`config.mk`:
```
export PLATFORM = ihp-sg13g2
export DESIGN_NAME = muldiv_ctrl
export DESIGN_NICKNAME = d
export VERILOG_FILES = /design/src/rtl/muldiv_ctrl.sv
export SDC_FILE = /design/constraint.sdc
export NUM_CORES = 1
export LEC_CHECK = 0
export ABC_AREA = 1
export BUFFER_PORTS_ARGS = -buffer_cell sg13g2_buf_2
export CAP_MARGIN = 20
export CORE_ASPECT_RATIO = 0.7
export CORE_MARGIN = 24
export CORE_UTILIZATION = 40
export DETAILED_ROUTE_END_ITERATION = 6
export PLACE_DENSITY_LB_ADDON = 0.25
export SKIP_LAST_GASP = 1
export SYNTH_ARGS = -nofsm -noshare
export SYNTH_HDL_FRONTEND = slang
export SYNTH_SLANG_ARGS = --single-unit
```
`constraint.sdc`:
```
create_clock -name clk -period 3.1 [get_ports clk]
set_clock_uncertainty 0.1 [all_clocks]
set_input_delay 0.155 -clock clk [delete_from_list [all_inputs] [get_ports clk]]
set_output_delay 0.155 -clock clk [all_outputs]
set_load 0.005 [all_outputs]
```
`src/rtl/muldiv_ctrl.sv`:
```
// HI/LO owner for the MIPS core: sequences MULT/MULTU/DIV/DIVU one bit per cycle
// and stalls any HI/LO access or new issue while an operation is in flight.
module muldiv_ctrl #(
  parameter int XLEN = 32
) (
  input  logic            clk,
  input  logic            rst_n,
  input  logic            start,
  input  logic [1:0]      op,
  input  logic [XLEN-1:0] a,
  input  logic [XLEN-1:0] b,
  input  logic            cancel,
  input  logic            rd_req,
  input  logic            wr_req,
  input  logic            wr_sel,
  input  logic [XLEN-1:0] wr_data,
  output logic            busy,
  output logic            done,
  output logic            stall,
  output logic [XLEN-1:0] hi,
  output logic [XLEN-1:0] lo
);

  localparam int CW = $clog2(XLEN);
  localparam logic [CW-1:0] CNT_LAST = CW'(XLEN - 1);

  typedef enum logic [1:0] {IDLE, PREP, RUN, FIX} state_t;

  state_t              state, state_nxt;
  logic [1:0]          op_q;
  logic [XLEN-1:0]     a_q, b_q, mc;
  logic [2*XLEN-1:0]   acc;
  logic [CW-1:0]       cnt;
  logic                sign_q, sign_r, divz;

  logic                is_div, is_signed;
  logic [XLEN:0]       add_sum, shl_rem, sub_rem;
  logic [2*XLEN-1:0]   mul_nxt, div_nxt, prod;
  logic [XLEN-1:0]     res_hi, res_lo;

  function automatic logic [XLEN-1:0] mag(input logic signed [XLEN-1:0] x, input logic en);
    return (en && x < 0) ? $unsigned(-x) : $unsigned(x);
  endfunction

  function automatic logic [XLEN-1:0] neg_if(input logic signed [XLEN-1:0] x, input logic en);
    return en ? $unsigned(-x) : $unsigned(x);
  endfunction

  assign is_div    = op_q[1];
  assign is_signed = ~op_q[0];

  always_ff @(posedge clk or negedge rst_n) begin
    if (!rst_n) state <= IDLE;
    else        state <= state_nxt;
  end

  always_comb begin
    state_nxt = state;
    case (state)
      IDLE:    if (start && !cancel) state_nxt = PREP;
      PREP:    state_nxt = RUN;
      RUN:     if (cnt == CNT_LAST) state_nxt = FIX;
      FIX:     state_nxt = IDLE;
      default: state_nxt = IDLE;
    endcase
    if (state != IDLE && cancel) state_nxt = IDLE;
  end

  always_comb begin
    busy  = (state != IDLE);
    stall = busy & (rd_req | wr_req | start);
  end

  // Iteration step: acc upper half is the partial product / remainder,
  // lower half is the multiplier / dividend being shifted out.
  always_comb begin
    add_sum = {1'b0, acc[2*XLEN-1:XLEN]} + (acc[0] ? {1'b0, mc} : '0);
    mul_nxt = {add_sum, acc[XLEN-1:1]};
    shl_rem = {acc[2*XLEN-1:XLEN], acc[XLEN-1]};
    sub_rem = shl_rem - {1'b0, mc};
    if (shl_rem >= {1'b0, mc}) div_nxt = {sub_rem[XLEN-1:0], acc[XLEN-2:0], 1'b1};
    else                       div_nxt = {shl_rem[XLEN-1:0], acc[XLEN-2:0], 1'b0};
  end

  always_comb begin
    prod   = (is_signed && sign_q) ? -acc : acc;
    res_hi = prod[2*XLEN-1:XLEN];
    res_lo = prod[XLEN-1:0];
    if (is_div) begin
      if (divz) begin
        res_hi = a_q;
        res_lo = '1;
      end else begin
        res_lo = neg_if(acc[XLEN-1:0], is_signed && sign_q);
        res_hi = neg_if(acc[2*XLEN-1:XLEN], is_signed && sign_r);
      end
    end
  end

  always_ff @(posedge clk or negedge rst_n) begin
    if (!rst_n) begin
      hi   <= '0;
      lo   <= '0;
      done <= 1'b0;
      cnt  <= '0;
    end else begin
      done <= 1'b0;
      case (state)
        IDLE: begin
          cnt <= '0;
          if (wr_req) begin
            if (wr_sel) hi <= wr_data;
            else        lo <= wr_data;
          end
        end
        PREP: cnt <= '0;
        RUN:  if (!cancel) cnt <= cnt + 1'b1;
        FIX: begin
          if (!cancel) begin
            hi   <= res_hi;
            lo   <= res_lo;
            done <= 1'b1;
          end
        end
        default: cnt <= '0;
      endcase
    end
  end

  // Operand/accumulator datapath carries no reset; control gates every use.
  always_ff @(posedge clk) begin
    case (state)
      IDLE: begin
        if (start && !cancel) begin
          op_q <= op;
          a_q  <= a;
          b_q  <= b;
        end
      end
      PREP: begin
        sign_q <= a_q[XLEN-1] ^ b_q[XLEN-1];
        sign_r <= a_q[XLEN-1];
        divz   <= (b_q == '0);
        if (is_div) begin
          acc <= {{XLEN{1'b0}}, mag(a_q, is_signed)};
          mc  <= mag(b_q, is_signed);
        end else begin
          acc <= {{XLEN{1'b0}}, mag(b_q, is_signed)};
          mc  <= mag(a_q, is_signed);
        end
      end
      RUN:     acc <= is_div ? div_nxt : mul_nxt;
      default: ;
    endcase
  end

endmodule

```
After elaboration in Yosys (flattened, before gate mapping):

Cells that the tools add are included.
W data, S select, Z words.

* output and inout bits: 67
* logic and storage cells: 90
* input bits: 105
* register bits: 237

* add/sub/neg operators: 8
* $lt $le $gt $ge: 3
* muxes and demuxes: 31
* reduce and logical (&&, ||, !) cells: 19
* bitwise gates (word level): 5
* equality and inequality tests: 11

Operator list (number)
* $mux W32: 17
* $mux W64: 3
* $neg A32 Y32: 4
* $pmux W32 S2: 2
* $pmux W64 S2: 1
* $lt A32 B1 Y1 const B: 2
* $neg A64 Y64: 1
* $add A32 B32 Y33: 1
* $ge A33 B32 Y1: 1
* $logic_not A32 Y1: 1
* $sub A32 B32 Y32: 1
* $ne A2 B2 Y1 const B: 5
* $pmux W5 S2: 1
* $pmux W2 S4: 1
* $reduce_and A4 Y1: 2
* $reduce_bool A2 Y1: 4
* $logic_and A1 B1 Y1: 6
* $mux W2: 3
* $ne A3 B3 Y1 const B: 2
* $reduce_and A2 Y1: 3
* $add A5 B1 Y5 const B: 1
* $eq A5 B5 Y1 const B: 1
* $mux W5: 1
* $eq A2 B2 Y1 const B: 2
* 9 further kinds: 11

Longest topological paths before layout:

Gate-level depths: netlist (run 1).

* depth after elaboration: 7
* depth in mapped cells: 41
* depth with buffers taken out: 39

Worst setup path before layout (run 1):

Ideal clock, no wire load.

* kind: register to register
* start point: register acc[0]
* end point: register hi[13]
* setup time: 119 ps
* period minus slack after synthesis: 3353 ps
* cell stages (with the launch flop): 34
* buffers on the path: 3
* arrival: 3134 ps
* path slack: -253 ps
* path through: dfrbpq_1 buf_16 nor3_2 nand2_2 nor2_2 nand3_1 buf_4 nor4_2 nand3_1 nand2b_2 nor2_2 nand2_2 nor2_2 nand2_2 nor2_2 inv_4 nor3_2 nand3_1 nand2b_2 nand2b_2 nand2b_2 nor2_2 inv_4 nor3_2 nand2_2 nor2_2 nor2_2 buf_8 a21oi_2 xnor2_1 and2_1 o21ai_1 a21oi_1 a21o_1

* longest elaborated chain between the ends: 5

Ends and longest elaborated chain
* start, declared: RTL line 32 `logic [2*XLEN-1:0] acc;`
* start signal, assigned: RTL line 145 `acc <= {{XLEN{1'b0}}, mag(a_q, is_signed)};`
* start signal, assigned: RTL line 148 `acc <= {{XLEN{1'b0}}, mag(b_q, is_signed)};`
* start signal, assigned: RTL line 152 `RUN: acc <= is_div ? div_nxt : mul_nxt;`
* $neg A64 Y64: RTL line 86 `prod = (is_signed && sign_q) ? -acc : acc;`
* $mux W64: RTL line 86
* $mux W32: RTL line 89 `if (is_div) begin`
* $mux W32: RTL line 119 `if (!cancel) begin`
* $pmux W32 S2: RTL line 108 `case (state)`
* end signal, assigned: RTL line 112 `if (wr_sel) hi <= wr_data;`
* end signal, assigned: RTL line 120 `hi <= res_hi;`
* end, declared: RTL line 20 `output logic [XLEN-1:0] hi,`

No other way between the ends. The select of a mux whose other input is x is not followed.
A chain may end at the register's enable or synchronous reset.

Final worst setup path (run 1):

* start point: register acc[1]
* end point: register hi[18]

The elaborated chain is that of the path after synthesis.

==> impl_results.md, run 1 <==
* Chip Width at about 390 um
* Simple-gate share of the synthesized area at 27.9%
* DRT antenna net count at 0
* Synth unique cells at 35
* CTS buffer count at 39
* Seq cells post-synth at ~240
* Via Count at 22195
* Register area share after synthesis at between 30% and 40%
* Synth Area per Inst at roughly 12 sq um
* Largest net degree at the start of global routing at 9
* Largest family of logic cells by synthesized area: simple AND/OR/NAND/NOR gates
* Synth area leader: dfrbpq_1
* Clock Pin Slew Worst Setup and Hold Paths at 20 ps
* Number of instances in the placed design at 3370
* Complex-gate fraction of the synthesized area at roughly 22%
* Critical path origin: acc[1]
* Initial antenna violation count at 0
* CP max stage delay at roughly 180 ps
* Htree depth at 3
* First-pass GRT wire length at around 160000 um
* XOR/XNOR Fraction of Synth Area at under 10%
* Max-fanout violation count at 0
* Avg WL per Cell at 28.7 um
* Commonest non-fill, non-tap cell in the layout: buf_1
* Clock Latency Late Sink at 270 ps
* Clock Sinks at 237
* Fin crit share at 125%
* Num tapcells at 0
* Rel. slew slack at 80.8%
* Startpoint types: register
* Layout Cells excl Fill at roughly 3800
* Final Hold Vio Count at 0
* Fin Setup TNS at -35620 ps
* Site Rows at a little over 60
* Most frequent cell on the critical path: nor2_2
* Worst Path Arrival at 3920 ps
* Final Hold Slack at between 60 and 70 ps
* Slew Limit Fails at 0
* Antenna fix cells at 0
* Core Area at between 0.08 and 0.09 sq mm
* Number of remaining DRC errors at 0
* Port bufs at approximately 170
* Cell Area, Synth at around 0.033 sq mm
* Hold_sp: wr_data[16]
* Status: complete, but fails checks
* Critical path's slowest cell: dfrbpq_2
* Fraction of layout cells with a size suffix above 1 at between 10% and 20%
* Die Y-Extent at about 290 um
* Power per unit of standard cell area at around 510 mW/mm^2
* R2r setup slk at -770 ps
* Starting Density at a little over 40%
* Final-report setup violation count at 81
* Die area at about 0.11 sq mm
* GRT Residual Overflow at 0
* Final net count at 3858
* Detailed Place HPWL at a little over 80000 um
* Worst Setup Slack post-DPL at -649 ps
* Area delta synth->final at 35.9%
* Setup CP Type: register to register
* Total I/O pin count at about 170
* Hold Path Stages at 4
* TritonCTS clock tree: built
* Min cycle time layout at 3870 ps
* Least-Margin Pin Slew at 480 ps
* FMAX at about 260 MHz
* Max FO, Critical Path at 7
* Mux cell area share after synthesis at 1.21%
* GPL Wtd Cong at 0.535
* Worst setup margin at -772 ps
* Peak supply drop at around 0.014 V
* Via density at around 6
* Leakage Power at between 2000 and 2500 nW
* CP endpoint kind: register
* Ys flop type: dfrbpq_1
* Tot Pwr at about 0.023 W
* Min-Delay Path Class: input port to register
* Yosys warnings at 1
* Number of global-route vias before repair at between 20000 and 25000
* Initial drt markers at 1752
* Worst endpoint required time at around 3200 ps
* R2R cell count at 35
* Buffer depth of the longest clock path at 3
* Top cells by area, synth: dfrbpq_1 (35%), a21oi_1 (11%), nand2_1 (11%), o21ai_1 (6.5%), nor2_1 (5.8%)
* GRT Overall Usage at 11.9%
* CTS root buf: buf_16
* Max-cap violations at 0
* Drt first pass iters at 5
* Cells after Synth at 2699
* RSZ-0062 raised after global routing: true
* Failing checks: setup timing
* Top cell type's share of synthesized area at a little over a third
* Most frequent cells in the layout: buf_1 (745), nand2_1 (404), a21oi_1 (315), nor2_1 (242), o21ai_1 (236)
* Final WL at roughly 110000 um
* R2R Path Start: acc[1]
-- layer usage --
| metal | wire [um] | vias up | part of all wire [%] | global-route usage [%] |
|---|---|---|---|---|
| Metal3 | 52500 | 1044 | 49 | 21.6 |
| Metal4 | 7140 | 53 | 6.6 | 0.615 |
| Metal1 | - | 11029 | - | - |
| Metal2 | 47500 | 10069 | 44 | 26.0 |
| Metal5 | 631 | - | 0.59 | 0.00600 |
-- state kept, by name (all words and copies together), names as in the netlist --
name / flops
done: 1
sign_q: 1
mc: 32
hi: 32
sign_r: 1
cnt: 5
acc: 64
a_q: 32
state: 2
lo: 32
b_q: 32
op_q: 2
divz: 1
-- cells by family (layout without fill, tap and decap cells) --
family / after synthesis / count (layout)
xor gates and xnor gates: 98 / 98
DFF: 237 / 237
other: 1 / 165
AOI/OAI and AO/OA: 756 / 756
buffers and inverters: 447 / 1338
and+or+nand+nor: 1138 / 1138
muxes: 22 / 22
-- what timing repair did --
item | 4_1_cts | 5_1_grt
setup buffers | 245 | 130
endpoints found under the hold margin | 73 | 0
pin swaps | 5 | 124
endpoints found under the setup margin | 78 | 94
resized for setup | 16 | 274
hold buffers | 70 | 0
-- final timing paths --
check                      endpoint
max reg2reg                  hi[18]
min in group asynchronous     lo[5]
max in group asynchronous    cnt[2]
min                          hi[16]
min reg2reg                  sign_r
max                          hi[18]
-- synth_stat cells (13+ instances only) --
| library cell | n |
|---|---|
| nor3_1 | 55 |
| buf_2 | 19 |
| a21o_1 | 57 |
| dfrbpq_1 | 237 |
| a21oi_1 | 398 |
| nand2b_1 | 49 |
| nor2_2 | 18 |
| xnor2_1 | 80 |
| a22oi_1 | 49 |
| mux2_1 | 22 |
| o21ai_1 | 236 |
| nand3b_1 | 13 |
| nand2_1 | 482 |
| nor2b_1 | 33 |
| nand3_1 | 161 |
| xor2_1 | 18 |
| nor2_1 | 264 |
| buf_1 | 171 |
| and2_1 | 29 |
| inv_1 | 231 |
-- cell type report --
cell class / count / area [sq um]
Timing Repair Buffer: 1051 / 9430
Multi-Input combinational cell: 2014 / 19100
Inverter: 245 / 1430
Fill cell: 4610 / 35600
Sequential cell: 237 / 11600
Clock buffer: 42 / 1880
Tie cell: 165 / 1200
-- power by group --
group | switching, W | internal, W
Clock | 0.00103 | 0.00195
Sequential | 0.000717 | 0.00612
Combinational | 0.00808 | 0.00507
Total | 0.00983 | 0.0131
-- worst max-delay path: cells and delay by family (launching register included) --
| kind | cells | cell delay (ps) |
|---|---|---|
| compound gates | 6 | 570 |
| buf+inv | 7 | 610 |
| flops | 1 | 180 |
| simple gates | 22 | 2290 |
-- per-stage QoR --
stage               cell area [sq um]  utilization (%)
detailed placement              38200             47.5
global placement                38200             47.5
global route                    44700             55.6
floorplan                       34200                -
CTS                             43000             53.6
finish                          44700             55.6
No activity file was read; power rests on OpenSTA's default activity.
==> run 2, diff against run 1 <==
--- a/config.mk
+++ b/config.mk
@@ -8,9 +8,11 @@
 export ABC_AREA = 1
 export BUFFER_PORTS_ARGS = -buffer_cell sg13g2_buf_2
 export CAP_MARGIN = 20
+export CELL_PAD_IN_SITES_DETAIL_PLACEMENT = 1
+export CELL_PAD_IN_SITES_GLOBAL_PLACEMENT = 2
 export CORE_ASPECT_RATIO = 0.7
 export CORE_MARGIN = 24
-export CORE_UTILIZATION = 40
+export CORE_UTILIZATION = 34
 export DETAILED_ROUTE_END_ITERATION = 6
 export PLACE_DENSITY_LB_ADDON = 0.25
 export SKIP_LAST_GASP = 1
==> impl_results.md, run 2 (synthesized netlist as in run 1, its figures left out) <==
* Htree depth at 3 (unchanged)
* Worst Setup Slack post-DPL at -718 ps (-68.5 ps)
* Setup CP Type: register to register
* Largest net degree at the start of global routing at 9 (unchanged)
* Placed inst area at 0.0382 sq mm (+0.20%)
* Max-fanout violation count at 0 (unchanged)
* Number of global-route vias before repair at 23008 (+6.3%)
* Fraction of layout cells with a size suffix above 1 at 15.6% (+0.35 points)
* Startpoint types: register
* Number of remaining DRC errors at 0 (unchanged)
* Failing checks: setup timing
* Rel. slew slack at 83.3% (+2.4 points)
* Least-Margin Pin Slew at 419 ps (-61.3 ps)
* Most frequent cell on the critical path: nand3_1
* Clock Pin Slew Worst Setup and Hold Paths at 30 ps (about the same)
* Status: complete, but fails checks
* Critical path's slowest cell: dfrbpq_2
* Final-report setup violation count at 80 (-1.2%)
* Min-Delay Path Class: input port to register
* Num tapcells at 0 (unchanged)
* Register area at 0.0116 sq mm (about the same)
* Port bufs at 171 (unchanged)
* GPL Wtd Cong at 0.540 (+0.90%)
* Final Hold Slack at 21.0 ps (-48.2 ps)
* Internal cell power at 0.0129 W (-1.7%)
* Switching part of the total at 44.3% (+1.5 points)
* Slew Limit Fails at 0 (unchanged)
* Footprint of the multi-input gates at 0.0192 sq mm (+0.24%)
* Power per unit of standard cell area at 517 mW/mm^2 (+0.66%)
* Clock share of power at 13.1% (about the same)
* Core Area at 0.0955 sq mm (+19%)
* Comb pwr share at 57.0% (-0.3 points)
* Worst setup margin at -677 ps (+95.6 ps)
* Via density at 5.92 (+0.16%)
* TritonCTS clock tree: built
* Fin crit share at 122% (-3.1 points)
* Drt first pass iters at 5 (unchanged)
* Antenna fix cells at 0 (unchanged)
* Final Hold Vio Count at 0 (unchanged)
* Commonest non-fill, non-tap cell in the layout: buf_1
* Die area at 0.129 sq mm (+15%)
* Detailed Place HPWL at 99300 um (+19%)
* Max FO, Critical Path at 5 (-2)
* Initial drt markers at 1249 (-29%)
* Die Y-Extent at 308 um (+7.1%)
* Fillers at 7211 (+56%)
* GRT Residual Overflow at 0 (unchanged)
* Worst path top cell family by delay: simple AND/OR/NAND/NOR gates
* Final net count at 3883 (+0.65%)
* Sequential fraction of design power at 29.9% (about the same)
* Max-cap violations at 0 (unchanged)
* Worst Path Arrival at 3810 ps (-110 ps)
* DRT antenna net count at 0 (unchanged)
* Buffers & Inverters on Critical Path at 6 (-1)
* Area delta synth->final at 36.2%
* Final WL at 127000 um (+17%)
* Leakage Power at 3030 nW (+21%)
* FMAX at 265 MHz (+2.5%)
* Starting Density at 34.4% (-6.5 points)
* Chip Width at 420 um (+7.4%)
* CP max stage delay at 200 ps (+20 ps)
* CTS root buf: buf_16
* Avg WL per Cell at 33.5 um (+17%)
* P_sw at 0.0103 W (+4.4%)
* Via Count at 22378 (+0.82%)
* Clock Sinks at 237 (unchanged)
* Peak supply drop at 0.0202 V (+44%)
* Initial antenna violation count at 0 (unchanged)
* Total I/O pin count at 172 (unchanged)
* CP endpoint kind: register
* Buffer depth of the longest clock path at 3 (unchanged)
* Site Rows at 68 (+9.7%)
* Clock Latency Late Sink at 270 ps (about the same)
* GRT Overall Usage at 12.3% (+0.34 points)
* Worst endpoint required time at 3130 ps (-20 ps)
* Most frequent cells in the layout: buf_1 (768), nand2_1 (402), a21oi_1 (314), nor2_1 (242), o21ai_1 (236)
* CTS buffer count at 39 (unchanged)
* Final instance area at 0.0448 sq mm (+0.24%)
* Max reg flops at 64 (unchanged)
* RSZ-0062 raised after global routing: true
* Min cycle time layout at 3780 ps (-95.6 ps)
* Register name with the most flops: acc
* First-pass GRT wire length at 180000 um (+16%)
-- run 2: cell types whose count changed in the layout (fill, tap and decap cells not counted), sizes merged --
cell,delta
dlygate4sd3,-2
buf,+27
-- run 2: worst paths after layout --
kind | to | from | cells past startpoint | slack (ps)
min in group asynchronous | hi[30] | rst_n | 2 | 410
worst min-delay path | a_q[21] | a[21] | 3 | 20
worst max register to register | acc[58] | acc[0] | 37 | -680
worst min register to register | sign_r | sign_r | 2 | 200
max in group asynchronous | cnt[1] | rst_n | 4 | 1840
worst max-delay path | acc[58] | acc[0] | 37 | -680
-- run 2: power groups by stage --
stage          clock network, W  registers [W]  logic, W
6_report                0.00304        0.00694    0.0132
5_1_grt                 0.00315        0.00706    0.0144
4_1_cts                 0.00303        0.00691    0.0119
3_5_place_dp                  0        0.00692    0.0114
3_3_place_gp                  0        0.00687    0.0111
2_1_floorplan                 0        0.00654   0.00685
-- run 2: worst reg2reg max path: cells and delay by family (launching register included) --
family	cells	stage delay (ps)
buffers and inverters	6	570
AO/OA/AOI/OAI	3	180
AND/OR/NAND/NOR	28	2580
flip-flops	1	200
-- run 2: area by class of cell --
type,instances,area share [%]
clock buffers,42,4.20
inverters,245,3.19
tie cells,165,2.67
repair buffers,1076,21.2
flip-flops and latches,237,25.9
multi-input cells,2014,42.8
-- run 2: stage by stage --
stage,util [%],total power [W],TNS [ps],instances
finish,46.9,0.0232,-32180,3779
global route,46.9,0.0246,-57700,3779
CTS,45.4,0.0218,-26460,3734
detailed placement,40.0,0.0184,-32640,3373
global placement,40.0,0.0180,-23150,3373
floorplan,-,0.0134,-5550,2863
-- run 2: repair_timing --
action / in CTS / in global routing
endpoints found under the hold margin: 72 / 0
setup endpoints to repair: 81 / 97
setup buffers: 252 / 152
cloned: 0 / 0
pin swaps: 28 / 126
gates resized for setup: 60 / 238
hold buffers: 68 / 0
-- run 2: routing by layer --
metal	GRT usage, %	up-vias	routed length, um
Metal4	0.592	15	4900
Metal1	-	11061	-
Metal2	27.5	10715	60500
Metal3	21.7	587	61000
Metal5	0	-	120
